This run uses the IHP SG13G2 PDK with a modified .lib file. The gates' delay, capacitance and power values were changed, so the results differ from those of the original IHP SG13G2. The other PDK files (.lef, .gds, wire RC) are unchanged.

<file path="src/rtl/calc_core.sv">
// Operand-entry and add/subtract controller for the remote-driven calculator.
// Collects nibble-wide digits into operands A and B and drives a registered display value.
module calc_core #(
  parameter int unsigned DIGITS = 1
) (
  input  logic                  clk,
  input  logic                  rst_n,
  input  logic                  en,
  input  logic                  in1Sel,
  input  logic                  in2Sel,
  input  logic                  resultSel,
  input  logic                  sub,
  input  logic                  digit_valid,
  input  logic [3:0]            digit,
  output logic [4*DIGITS-1:0]   display,
  output logic                  carry,
  output logic                  ovf,
  output logic                  result_valid,
  output logic [1:0]            state
);

  localparam int unsigned WIDTH = 4 * DIGITS;
  localparam int unsigned CW    = $clog2(DIGITS + 1);
  localparam logic [CW-1:0] CntMax = CW'(DIGITS);

  localparam logic [1:0] EnterA = 2'd0;
  localparam logic [1:0] EnterB = 2'd1;
  localparam logic [1:0] Result = 2'd2;

  logic [1:0]       state_q, state_d;
  logic [WIDTH-1:0] opa_q, opa_d, opb_q, opb_d, res_q, res_d, disp_q, disp_d;
  logic [CW-1:0]    cnt_a_q, cnt_a_d, cnt_b_q, cnt_b_d;
  logic             carry_q, carry_d, ovf_q, ovf_d, rv_q, rv_d;

  logic [WIDTH:0]   sum;
  logic [WIDTH-1:0] diff, calc;
  logic             calc_carry, calc_ovf;

  always_comb begin
    sum  = {1'b0, opa_q} + {1'b0, opb_q};
    diff = opa_q - opb_q;
    calc = sub ? diff : sum[WIDTH-1:0];
    if (sub) begin
      calc_carry = (opa_q < opb_q);
      calc_ovf   = (opa_q[WIDTH-1] != opb_q[WIDTH-1]) && (calc[WIDTH-1] != opa_q[WIDTH-1]);
    end else begin
      calc_carry = sum[WIDTH];
      calc_ovf   = (opa_q[WIDTH-1] == opb_q[WIDTH-1]) && (calc[WIDTH-1] != opa_q[WIDTH-1]);
    end
  end

  always_comb begin
    state_d = state_q;
    opa_d   = opa_q;
    opb_d   = opb_q;
    res_d   = res_q;
    disp_d  = disp_q;
    cnt_a_d = cnt_a_q;
    cnt_b_d = cnt_b_q;
    carry_d = carry_q;
    ovf_d   = ovf_q;
    rv_d    = rv_q;
    if (en) begin
      // Any asserted select consumes the cycle, so a coincident digit is dropped.
      if (in1Sel) begin
        state_d = EnterA;
        if (state_q == Result) begin
          opa_d   = '0;
          opb_d   = '0;
          cnt_a_d = '0;
          cnt_b_d = '0;
          carry_d = 1'b0;
          ovf_d   = 1'b0;
        end
      end else if (in2Sel) begin
        state_d = EnterB;
      end else if (resultSel) begin
        state_d = Result;
        res_d   = calc;
        carry_d = calc_carry;
        ovf_d   = calc_ovf;
      end else begin
        case (state_q)
          EnterA: if (digit_valid && (cnt_a_q < CntMax)) begin
            opa_d   = WIDTH'({opa_q, digit});
            cnt_a_d = cnt_a_q + 1'b1;
          end
          EnterB: if (digit_valid && (cnt_b_q < CntMax)) begin
            opb_d   = WIDTH'({opb_q, digit});
            cnt_b_d = cnt_b_q + 1'b1;
          end
          Result:  ;
          default: state_d = EnterA;
        endcase
      end

      // Display trails the register it mirrors by one cycle.
      case (state_q)
        EnterA:  disp_d = opa_q;
        EnterB:  disp_d = opb_q;
        Result:  disp_d = res_q;
        default: disp_d = disp_q;
      endcase
      rv_d = (state_q == Result) && (state_d == Result);
    end
  end

  always_ff @(posedge clk or negedge rst_n) begin
    if (!rst_n) begin
      state_q <= EnterA;
      opa_q   <= '0;
      opb_q   <= '0;
      res_q   <= '0;
      disp_q  <= '0;
      cnt_a_q <= '0;
      cnt_b_q <= '0;
      carry_q <= 1'b0;
      ovf_q   <= 1'b0;
      rv_q    <= 1'b0;
    end else begin
      state_q <= state_d;
      opa_q   <= opa_d;
      opb_q   <= opb_d;
      res_q   <= res_d;
      disp_q  <= disp_d;
      cnt_a_q <= cnt_a_d;
      cnt_b_q <= cnt_b_d;
      carry_q <= carry_d;
      ovf_q   <= ovf_d;
      rv_q    <= rv_d;
    end
  end

  assign display      = disp_q;
  assign carry        = carry_q;
  assign ovf          = ovf_q;
  assign result_valid = rv_q;
  assign state        = state_q;

endmodule
</file>
<file path="config.mk">
export PLATFORM = ihp-sg13g2
export DESIGN_NAME = calc_core
export DESIGN_NICKNAME = d
export VERILOG_FILES = /design/src/rtl/calc_core.sv
export SDC_FILE = /design/constraint.sdc
export NUM_CORES = 1
export LEC_CHECK = 0
export BUFFER_PORTS_ARGS = -buffer_cell sg13g2_buf_2
export CORE_MARGIN = 20
export CORE_UTILIZATION = 64
export CTS_BUF_LIST = sg13g2_buf_2
export DETAILED_ROUTE_END_ITERATION = 12
export LIB_FILES = /design/modified/sg13g2_stdcell_typ_1p20V_25C.lib
export PLACE_DENSITY = 0.88
export SLEW_MARGIN = 20
export SYNTH_ARGS = -nofsm -noshare
export SYNTH_HDL_FRONTEND = slang
export SYNTH_SLANG_ARGS = --single-unit
</file>
<file path="constraint.sdc">
create_clock -name clk -period 2.6 [get_ports clk]
set_input_delay 0.26 -clock clk [delete_from_list [all_inputs] [get_ports clk]]
set_output_delay 0.26 -clock clk [all_outputs]
set_load 0.1 [all_outputs]
</file>
<file path="ihp-sg13g2_excerpts/config.mk">
# Excerpt of ihp-sg13g2/config.mk
# A value set with ?= is a default, which the design's own settings replace.
export DONT_USE_CELLS += \
sg13g2_lgcp_1 \
sg13g2_sighold \
sg13g2_slgcp_1 \
sg13g2_dfrbp_2
export IO_PLACER_V ?= Metal2
export IO_PLACER_H ?= Metal3
export CORE_MARGIN ?= 17.5
export PLACE_DENSITY ?= 0.65
export MIN_ROUTING_LAYER    ?= Metal2
export MAX_ROUTING_LAYER    ?= Metal5
</file>
<file path="ihp-sg13g2_excerpts/tech.lef">
# Excerpt of ihp-sg13g2/lef/sg13g2_tech.lef
LAYER Metal1
  TYPE ROUTING ;
  DIRECTION HORIZONTAL ;
  PITCH 0.42 ;
  WIDTH 0.16 ;
END Metal1
LAYER Metal2
  TYPE ROUTING ;
  DIRECTION VERTICAL ;
  PITCH 0.48 ;
  WIDTH 0.20 ;
END Metal2
LAYER Metal3
  TYPE ROUTING ;
  DIRECTION HORIZONTAL ;
  PITCH 0.42 ;
  WIDTH 0.20 ;
END Metal3
LAYER Metal4
  TYPE ROUTING ;
  DIRECTION VERTICAL ;
  PITCH 0.48 ;
  WIDTH 0.20 ;
END Metal4
LAYER Metal5
  TYPE ROUTING ;
  DIRECTION HORIZONTAL ;
  PITCH 0.42 ;
  WIDTH 0.20 ;
END Metal5
# Excerpt of ihp-sg13g2/lef/sg13g2_stdcell.lef
SITE CoreSite
  CLASS CORE ;
  SIZE 0.48 BY 3.78 ;
END CoreSite
</file>
<file path="ihp-sg13g2_excerpts/setRC.tcl">
# Excerpt of ihp-sg13g2/setRC.tcl
# Resistance in kohm and capacitance in pF, per um of wire. Final timing uses extracted values instead.
set_layer_rc -layer Metal2 -resistance 2.53519E-03 -capacitance 1.69121E-04
set_layer_rc -layer Metal3 -resistance 1.54329E-03 -capacitance 1.82832E-04
set_layer_rc -layer Metal4 -resistance 6.31424E-04 -capacitance 1.66454E-04
set_layer_rc -layer Metal5 -resistance 6.84051E-04 -capacitance 8.57431E-05
set_wire_rc -signal -resistance 2.07259E-03 -capacitance 1.73072E-04
set_wire_rc -clock -resistance 2.48603E-03 -capacitance 1.44812E-04
</file>
<file path="ihp-sg13g2_excerpts/modified/cells.lib">
/* modified .lib: these are not the original PDK's values */
/* An excerpt, not the whole library; the values are the modified ones that the flow read. Cells:
   for some kinds of gate, the type with the most total area after synthesis. Some cells of the
   worst setup path after layout are included. Delay tables are given for some arcs of that path,
   cut to the rows and columns near its slews and loads. Of an arc's conditions, only those that set
   its delay on the path are kept. Further tables are examples, with their first few index points
   only. Other cells, attributes and tables are omitted. */
/* /design/modified/sg13g2_stdcell_typ_1p20V_25C.lib (modified) */
library (sg13g2_stdcell_typ_1p20V_25C) {
  delay_model : table_lookup;
  capacitive_load_unit (1,pf);
  leakage_power_unit : "1pW";
  time_unit : "1ns";
  voltage_unit : "1V";
  input_threshold_pct_fall : 50;
  input_threshold_pct_rise : 50;
  nom_voltage : 1.2;
  output_threshold_pct_fall : 50;
  output_threshold_pct_rise : 50;
  slew_lower_threshold_pct_fall : 20;
  slew_lower_threshold_pct_rise : 20;
  slew_upper_threshold_pct_fall : 80;
  slew_upper_threshold_pct_rise : 80;
  power_lut_template (POWER_7x7ds1) {
    variable_1 : input_transition_time;
    variable_2 : total_output_net_capacitance;
  }
  lu_table_template (TIMING_DELAY_7x7ds1) {
    variable_1 : input_net_transition;
    variable_2 : total_output_net_capacitance;
  }
  power_lut_template (passive_POWER_7x1ds1) {
    variable_1 : input_transition_time;
  }
  cell (sg13g2_a221oi_1) {
    area : 14.5152;
    cell_leakage_power : 151.542;
    pin (Y) {
      direction : "output";
      function : "!((A1*A2)+(B1*B2)+C1)";
      timing () {
        related_pin : "A2";
        timing_sense : negative_unate;
        timing_type : combinational;
        when : "(A1 * B1 * !B2 * !C1)";
        cell_rise (TIMING_DELAY_7x7ds1) {
          index_1 ("0.0186, 0.0966, 0.174");
          index_2 ("0.001, 0.0234, 0.039");
          values ( \
            "0.120993, 0.324645, 0.464619", \
            "0.151866, 0.356799, 0.496985", \
            "0.172839, 0.380686, 0.521096" \
          );
        }
      }
      timing () {
        related_pin : "C1";
        timing_sense : negative_unate;
        timing_type : combinational;
        when : "(!A1 * !A2 * B1 * !B2)";
        cell_rise (TIMING_DELAY_7x7ds1) {
          index_1 ("0.0186, 0.0966");
          index_2 ("0.001, 0.0234, 0.039");
          values ( \
            "0.0620521, 0.232443, 0.348531", \
            "0.0910181, 0.265384, 0.38198" \
          );
        }
      }
      internal_power () {
        related_pin : "C1";
        rise_power (POWER_7x7ds1) {
          index_1 ("0.0186, 0.0966, 0.174");
          index_2 ("0.001, 0.0234");
          values ( \
            "0.00288349, 0.00312526", \
            "0.00277263, 0.00294035", \
            "0.00287677, 0.00294418" \
          );
        }
      }
    }
    pin (A1) {
      direction : "input";
      capacitance : 0.0041235;
    }
    pin (A2) {
      direction : "input";
      capacitance : 0.00417343;
    }
    pin (B1) {
      direction : "input";
      capacitance : 0.0040651;
    }
    pin (B2) {
      direction : "input";
      capacitance : 0.00419862;
    }
    pin (C1) {
      direction : "input";
      capacitance : 0.0039697;
    }
  }
  cell (sg13g2_and2_1) {
    area : 9.072;
    cell_leakage_power : 82.566;
    pin (X) {
      direction : "output";
      function : "(A*B)";
      timing () {
        related_pin : "A";
        timing_sense : positive_unate;
        timing_type : combinational;
        cell_rise (TIMING_DELAY_7x7ds1) {
          index_1 ("0.0186, 0.0966, 0.174");
          index_2 ("0.001, 0.0234, 0.039");
          values ( \
            "0.0510491, 0.104013, 0.137664", \
            "0.0758351, 0.129549, 0.163141", \
            "0.0921005, 0.14645, 0.180217" \
          );
        }
      }
    }
    pin (A) {
      direction : "input";
      capacitance : 0.00236458;
    }
    pin (B) {
      direction : "input";
      capacitance : 0.00235859;
    }
  }
  cell (sg13g2_buf_1) {
    area : 7.2576;
    pin (X) {
      direction : "output";
      function : "A";
      timing () {
        related_pin : "A";
        timing_sense : positive_unate;
        timing_type : combinational;
        cell_fall (TIMING_DELAY_7x7ds1) {
          index_1 ("0.0186, 0.0966");
          index_2 ("0.0234, 0.039");
          values ( \
            "0.0852339, 0.112791", \
            "0.112287, 0.139897" \
          );
        }
      }
    }
    pin (A) {
      direction : "input";
      capacitance : 0.00312348;
    }
  }
  cell (sg13g2_buf_8) {
    area : 23.5872;
    cell_leakage_power : 346.345;
    pin (X) {
      direction : "output";
      function : "A";
    }
    pin (A) {
      direction : "input";
      capacitance : 0.0118208;
    }
  }
  cell (sg13g2_dfrbpq_1) {
    area : 48.9888;
    cell_leakage_power : 255.258;
    pin (Q) {
      direction : "output";
      function : "IQ";
      timing () {
        related_pin : "CLK";
        timing_sense : non_unate;
        timing_type : rising_edge;
        cell_fall (TIMING_DELAY_7x7ds1) {
          index_1 ("0.0186, 0.0966, 0.174");
          index_2 ("0.001, 0.0234, 0.039");
          values ( \
            "0.114171, 0.154747, 0.180361", \
            "0.142002, 0.182671, 0.208386", \
            "0.160711, 0.201359, 0.227046" \
          );
        }
      }
    }
    pin (CLK) {
      direction : "input";
      capacitance : 0.0026035;
      internal_power () {
        rise_power (passive_POWER_7x1ds1) {
          index_1 ("0.0186, 0.0966");
          values ( \
            "0.00961072, 0.00927463" \
          );
        }
      }
    }
    pin (D) {
      direction : "input";
      capacitance : 0.00133444;
    }
    pin (RESET_B) {
      direction : "input";
      capacitance : 0.00478146;
    }
    ff (IQ,IQN) {
      clear : "RESET_B'";
      clocked_on : "CLK";
      next_state : "D";
    }
  }
  cell (sg13g2_inv_1) {
    area : 5.4432;
    cell_leakage_power : 45.9923;
    pin (Y) {
      direction : "output";
      function : "!(A)";
      timing () {
        related_pin : "A";
        timing_sense : negative_unate;
        timing_type : combinational;
        cell_rise (TIMING_DELAY_7x7ds1) {
          index_1 ("0.0186, 0.0966");
          index_2 ("0.001, 0.0234, 0.039");
          values ( \
            "0.0143953, 0.0594278, 0.0896959", \
            "0.0278834, 0.0891653, 0.120639" \
          );
        }
      }
    }
    pin (A) {
      direction : "input";
      capacitance : 0.00298215;
    }
  }
  cell (sg13g2_mux2_1) {
    area : 18.144;
    cell_leakage_power : 108.389;
    pin (X) {
      direction : "output";
      function : "(!S*A0)+(S*A1)";
      timing () {
        related_pin : "A0";
        timing_sense : positive_unate;
        timing_type : combinational;
        cell_rise (TIMING_DELAY_7x7ds1) {
          index_1 ("0.0186, 0.0966, 0.174");
          index_2 ("0.001, 0.0234");
          values ( \
            "0.0575442, 0.108982", \
            "0.0834113, 0.135091", \
            "0.101014, 0.153344" \
          );
        }
      }
    }
    pin (A0) {
      direction : "input";
      capacitance : 0.00275274;
    }
    pin (A1) {
      direction : "input";
      capacitance : 0.00285576;
    }
    pin (S) {
      direction : "input";
      capacitance : 0.00499981;
    }
  }
  cell (sg13g2_nand3_1) {
    area : 9.072;
    cell_leakage_power : 47.9516;
    pin (Y) {
      direction : "output";
      function : "!(A*B*C)";
      timing () {
        related_pin : "C";
        timing_sense : negative_unate;
        timing_type : combinational;
        cell_fall (TIMING_DELAY_7x7ds1) {
          index_1 ("0.0186, 0.0966, 0.174");
          index_2 ("0.001, 0.0234");
          values ( \
            "0.0542935, 0.182887", \
            "0.0787483, 0.212575", \
            "0.0948945, 0.237674" \
          );
        }
      }
    }
    pin (A) {
      direction : "input";
      capacitance : 0.00385889;
    }
    pin (B) {
      direction : "input";
      capacitance : 0.00403272;
    }
    pin (C) {
      direction : "input";
      capacitance : 0.00399209;
    }
  }
  cell (sg13g2_nor2_1) {
    area : 7.2576;
    cell_leakage_power : 58.8757;
    pin (Y) {
      direction : "output";
      function : "!(A+B)";
    }
    pin (A) {
      direction : "input";
      capacitance : 0.0035576;
    }
    pin (B) {
      direction : "input";
      capacitance : 0.0034153;
    }
  }
  cell (sg13g2_nor2_2) {
    area : 10.8864;
    pin (Y) {
      direction : "output";
      function : "!(A+B)";
      timing () {
        related_pin : "A";
        timing_sense : negative_unate;
        timing_type : combinational;
        cell_rise (TIMING_DELAY_7x7ds1) {
          index_1 ("0.0186, 0.0966, 0.174, 0.3294");
          index_2 ("0.001, 0.0234");
          values ( \
            "0.0409704, 0.110451", \
            "0.0652372, 0.142374", \
            "0.077574, 0.167159", \
            "0.092187, 0.206422" \
          );
        }
      }
    }
    pin (A) {
      direction : "input";
      capacitance : 0.00678988;
    }
    pin (B) {
      direction : "input";
      capacitance : 0.00655705;
    }
  }
  cell (sg13g2_o21ai_1) {
    area : 9.072;
    cell_leakage_power : 105.111;
    pin (Y) {
      direction : "output";
      function : "!((A1+A2)*B1)";
      timing () {
        related_pin : "A1";
        timing_sense : negative_unate;
        timing_type : combinational;
        cell_rise (TIMING_DELAY_7x7ds1) {
          index_1 ("0.0186, 0.0966");
          index_2 ("0.001, 0.0234");
          values ( \
            "0.0541416, 0.181138", \
            "0.0772321, 0.207386" \
          );
        }
      }
      internal_power () {
        related_pin : "B1";
        rise_power (POWER_7x7ds1) {
          index_1 ("0.0186, 0.0966, 0.174");
          index_2 ("0.001, 0.0234");
          values ( \
            "0.00122556, 0.00159721", \
            "0.00111457, 0.0014264", \
            "0.00122187, 0.00132172" \
          );
        }
      }
    }
    pin (A1) {
      direction : "input";
      capacitance : 0.00424815;
    }
    pin (A2) {
      direction : "input";
      capacitance : 0.00420916;
    }
    pin (B1) {
      direction : "input";
      capacitance : 0.00404413;
    }
  }
  cell (sg13g2_or2_1) {
    area : 9.072;
    cell_leakage_power : 71.2349;
    pin (X) {
      direction : "output";
      function : "(A+B)";
      timing () {
        related_pin : "A";
        timing_sense : positive_unate;
        timing_type : combinational;
        cell_rise (TIMING_DELAY_7x7ds1) {
          index_1 ("0.0186, 0.0966, 0.174");
          index_2 ("0.001, 0.0234");
          values ( \
            "0.05073, 0.110107", \
            "0.0841774, 0.144025", \
            "0.105747, 0.166378" \
          );
        }
      }
    }
    pin (A) {
      direction : "input";
      capacitance : 0.00234531;
    }
    pin (B) {
      direction : "input";
      capacitance : 0.00218226;
    }
  }
  cell (sg13g2_xnor2_1) {
    area : 14.5152;
    cell_leakage_power : 97.3835;
    pin (Y) {
      direction : "output";
      function : "!(A^B)";
      timing () {
        related_pin : "A";
        timing_sense : non_unate;
        timing_type : combinational;
        cell_rise (TIMING_DELAY_7x7ds1) {
          index_1 ("0.0186, 0.0966");
          index_2 ("0.001, 0.0234");
          values ( \
            "0.0369893, 0.126762", \
            "0.0557177, 0.148636" \
          );
        }
      }
    }
    pin (A) {
      direction : "input";
      capacitance : 0.00590288;
    }
    pin (B) {
      direction : "input";
      capacitance : 0.00534273;
    }
  }
}
</file>
# results with the modified .lib
* Use of the excerpt's cells after synthesis *
instances and area
  cell              count  area of all instances (um^2)
  dfrbpq_1          23     1126.7
  o21ai_1           21     190.5
  a221oi_1          10     145.2
  mux2_1            7      127.0
  nor2_1            16     116.1
  xnor2_1           6      87.1
  nand3_1           8      72.6
  buf_8             3      70.8
  inv_1             8      43.5
  and2_1            4      36.3
  buf_1             3      21.8
  nor2_2            2      21.8
  or2_1             2      18.1
  other types (22)  65     714.7
  all cells         178    2792.2

* Slew, load and delay along the final worst setup path *
With extracted wires. A load is pins plus wire; the timer also models wire resistance, so a delay can differ from the table's value at that load.

launch
  path type = reg-to-reg
  launch clock arrival = 0.1602 ns

arcs
  cell      pins    edges       wire delay to the input (ns)  slew at the input (ns)  output load (pF)  cell delay (ns)  arrival at the output (ns)
  dfrbpq_1  CLK->Q  rise->fall  0.0000                        0.0527                  0.0096            0.1419           0.3021
  buf_1     A->X    fall->fall  0.0001                        0.0283                  0.0370            0.1123           0.4145
  buf_1     A->X    fall->fall  0.0005                        0.0946                  0.0379            0.1368           0.5518
  a221oi_1  A2->Y   fall->rise  0.0003                        0.0970                  0.0047            0.1857           0.7378
  nor3_1    B->Y    rise->fall  0.0000                        0.1292                  0.0076            0.0878           0.8257
  a221oi_1  C1->Y   fall->rise  0.0001                        0.0648                  0.0192            0.2194           1.0452
  nor3_1    B->Y    rise->fall  0.0004                        0.3012                  0.0106            0.1428           1.1884
  nor2_2    A->Y    fall->rise  0.0002                        0.0974                  0.0077            0.0883           1.2769
  nand3_1   C->Y    rise->fall  0.0001                        0.0599                  0.0021            0.0736           1.3506

end of the path
  arrival = 1.3506 ns
  required time = 2.6738 ns
  slack = 1.3233 ns

# results with the modified .lib
==> results by group <==
Logic synthesis
  • Post-synthesis simple-gate area fraction: a little under a quarter
  • Multiplexer share of the synthesized area: about 6%
  • Synth top area cells: dfrbpq_1 40%, o21ai_1 6.8%, a221oi_1 5.2%, mux2_1 4.5%, nor2_1 4.2%
  • Synth Instances: about 180
  • Post-Syn Area: between 2000 and 3000 um^2
  • Largest family of logic cells by synthesized area: simple AND/OR/NAND/NOR gates
  • Post-synth top area cell: dfrbpq_1
  • Sequential share of the synthesized area: between 40% and 50%
  • Synthesized Nets: 190
  • Share of the synthesized area in the top cell type: ~40%
  • Synth warnings: 1
  • Syn avg cell area: 15.7 um^2
  • Xor/xnor share of the synthesized area: 4.68%
  • Complex-gate fraction of the synthesized area: about 17%
  • Distinct cells, synth: 35
  • Synth Register Bits: 23

Finish
  • Share of layout cells above drive strength 1: between 15 and 20%
  • Final core occ: between 70% and 80%
  • Filler Cells Inserted: around 170
  • Multi-input gate area: between 1000 and 1500 um^2
  • # diodes: 0
  • Fin area: about 3000 um^2
  • Layout Area Growth over Synthesis: 6.11%
  • Nets: about 220
  • Non-filler cells, final: 210
  • Register area: approximately 1100 um^2

STA
  • Hold Vio Cnt, Final: 0
  • Pins Over Slew Limit: 0
  • Slew headroom: between 80 and 90%
  • Tcrit/Tclk final: between 40% and 50%
  • Max-fanout violation count: 0
  • Final setup vio count: 0
  • Worst-margin pin slew: around 300 ps
  • Max Clk Rate: roughly 0.8 GHz
  • Setup TNS: 0 ps
  • Final Skew: approximately 5.8 ps
  • Fin crit period: roughly 1300 ps
  • RSZ-0062 raised after global routing: false

Floorplan
  • Core Box Area: around 4000 um^2
  • Row count: 16
  • Die X: between 100 and 150 um
  • Die height: about 110 um
  • Starting Density: a little over two thirds
  • Full die area: between 10000 and 15000 um^2
  • Tap cells: 0
  • Ports: 21

Drt
  • DRC viols: 0
  • Pre-Repair DR Iteration Count: 4
  • Post-route ant nets: 0
  • Via density: roughly 6.8
  • Final WL: 5010 um
  • Wire length on Metal3: 2040 um
  • Via count: ~1400
  • Metal4 wire len: between 300 and 400 um
  • DRT iter0 DRCs: between 150 and 200
  • Wire length per cell: 23.9 um
  • WL Metal2: approximately 2600 um
  • Top routing layer in use: Metal4

Worst setup path
  • Crit. End Element: register
  • Setup CP Type: register to register
  • Reg2Reg Launch Point: opb_q[1]
  • Startpoint Class: register
  • Required @ worst endpoint: 2670 ps
  • R2r setup slk: 1320 ps
  • Slowest CP cell: a221oi_1
  • CP Max Fanout: 8
  • Arrival @ worst endpoint: approximately 1400 ps
  • R2R depth: 8
  • Slowest Stage Delay on Critical Path: between 200 and 250 ps
  • R2r endpoint: ovf
  • Worst-path cell chain: buf_1 > buf_1 > a221oi_1 > nor3_1 > a221oi_1 > nor3_1 > nor2_2 > nand3_1

Placed design
  • I/O Buffers: 20
  • Cell total after placement: between 200 and 250
  • Placer Congestion: between 0.4 and 0.5
  • Placed cell area: 2910 um^2
  • Hpwl dp: between 4000 and 5000 um

Clock tree
  • Root buffer cell: buf_2
  • H-tree levels: 2
  • Max Root-Sink Buffers: 2
  • CTS buffer count: 5
  • Worst-skew pair later-pin latency: between 150 and 200 ps
  • Sink Count: 23
  • # hold bufs at CTS: 0
  • Cts repair resizes: 0
  • Number of setup buffers added after CTS: 0
  • CTS tree: done
  • Worst-path clk slew: about 50 ps

Hold path
  • Min-delay worst type: register to register
  • Hold Crit Depth: 2
  • Worst Hold Launch: result_valid
  • Hold Path Sink: result_valid

Power and ir drop
  • Sequential power share: 52.4%
  • Net Sw Frac: a little over a third
  • Internal power: roughly 0.7 mW
  • Sw Pwr: approximately 0.4 mW
  • Leakage: around 42 nW
  • Worst vdd ir: 3.42 mV
  • Comb pwr share: a little under two fifths
  • Clk pwr share: 10.8%
  • PD cells: about 370 nW/um^2

Global route
  • Antenna violations before repair: 0
  • Total gr overflow: 0
  • First-pass GRT wire length: 8110 um
  • Gr usage total: approximately 6.6%
  • Largest net degree at the start of global routing: 9
  • Vias in the first global route: between 1000 and 1500

Outcome
  • Status: completed

Flow run
  • Number of max-cap violations: 0
[worst max-delay path: cells and delay by family (launching register included)]
| kind | cells | cell delay [ps] |
|---|---|---|
| DFF | 1 | 140 |
| AOI/OAI and AO/OA | 2 | 410 |
| buffers and inverters | 2 | 250 |
| and+or+nand+nor | 4 | 390 |
[power groups by stage]
stage               sequential, mW  clock [mW]  combinational [mW]
finish                       0.579       0.119               0.407
global route                 0.589       0.136               0.440
CTS                          0.580       0.123               0.404
detailed placement           0.586           0               0.402
global placement             0.582           0               0.387
floorplan                    0.668           0               0.260
[worst max path at each step]
stage          startpoint       end  slack (ps)  cells past startpoint
2_1_floorplan    state[1]  opa_q[3]        1460                      6
3_3_place_gp          sub       ovf        1490                      8
3_5_place_dp     opb_q[1]       ovf        1360                      8
4_1_cts          opb_q[1]       ovf        1350                      8
5_1_grt          opb_q[1]       ovf        1220                      8
6_report         opb_q[1]       ovf        1320                      8
[final cells by class]
cell class,count,share of cell area (%)
multi-input cells,135,48.3
flip-flops and latches,23,38.0
repair buffers,37,10.3
inverters,9,1.71
clock buffers,5,1.53
clock inverters,1,0.184
[placed cells by master, fill, tap and decap left out, types with 2 or more instances in the layout]
master / synthesis / routed
buf_2: 2 / 25
dfrbpq_1: 23 / 23
o21ai_1: 21 / 21
buf_1: 3 / 17
nor2_1: 16 / 16
nor2b_1: 10 / 10
a221oi_1: 10 / 10
a21oi_1: 9 / 9
inv_1: 8 / 9
nor3_1: 8 / 8
nand3_1: 8 / 8
mux2_1: 7 / 7
xnor2_1: 6 / 6
nand2_1: 6 / 6
and2_1: 4 / 4
a22oi_1: 4 / 4
nand2b_1: 4 / 4
xor2_1: 3 / 3
or2_1: 2 / 2
mux2_2: 2 / 2
nor2_2: 2 / 2
a21o_1: 2 / 2
nor4_1: 2 / 2
nand4_1: 2 / 2
[cells by family after synthesis]
logic type,Yosys count
simple gates,71
compound gates,46
flops,23
buf+inv,20
xor+xnor,9
mux,9
[metal layers]
layer | vias to the layer above | track usage [%]
Metal5 | - | 0
Metal4 | 0 | 0.309
Metal3 | 76 | 9.45
Metal2 | 637 | 18.0
Metal1 | 723 | -
[stage by stage]
step	hold slack (ps)	setup slack [ps]	power (mW)
after floorplan	218	1460	0.928
after global placement	206	1490	0.969
after detailed placement	219	1360	0.988
after CTS	230	1350	1.11
after global routing	231	1220	1.17
final	226	1320	1.10
[registers in the layout, summed over array words and instances, names as in the netlist]
| register | cells |
|---|---|
| res_q | 4 |
| opa_q | 4 |
| cnt_b_q | 1 |
| cnt_a_q | 1 |
| ovf | 1 |
| display | 4 |
| state | 2 |
| carry | 1 |
| opb_q | 4 |
| result_valid | 1 |
[synth_stat cells]
| master | number |
|---|---|
| nor2b_1 | 10 |
| nor3_1 | 8 |
| a21oi_1 | 9 |
| and3_1 | 1 |
| mux2_1 | 7 |
| nand3_1 | 8 |
| or3_2 | 1 |
| a221oi_1 | 10 |
| nor2_2 | 2 |
| dfrbpq_1 | 23 |
| or3_1 | 1 |
| a21o_1 | 2 |
| xor2_1 | 3 |
| nand2b_1 | 4 |
| mux2_2 | 2 |
| nor2b_2 | 1 |
| a22oi_1 | 4 |
| buf_8 | 3 |
| xnor2_1 | 6 |
| inv_1 | 8 |
| buf_4 | 2 |
| buf_2 | 2 |
| o21ai_1 | 21 |
| buf_16 | 1 |
| inv_2 | 1 |
| or4_1 | 1 |
| or2_1 | 2 |
| nor2_1 | 16 |
| buf_1 | 3 |
| nand4_1 | 2 |
| and4_1 | 1 |
| and2_1 | 4 |
| nor4_1 | 2 |
| nand2_1 | 6 |
| nand3b_1 | 1 |
Note: power is estimated with default switching activity, not from simulation.
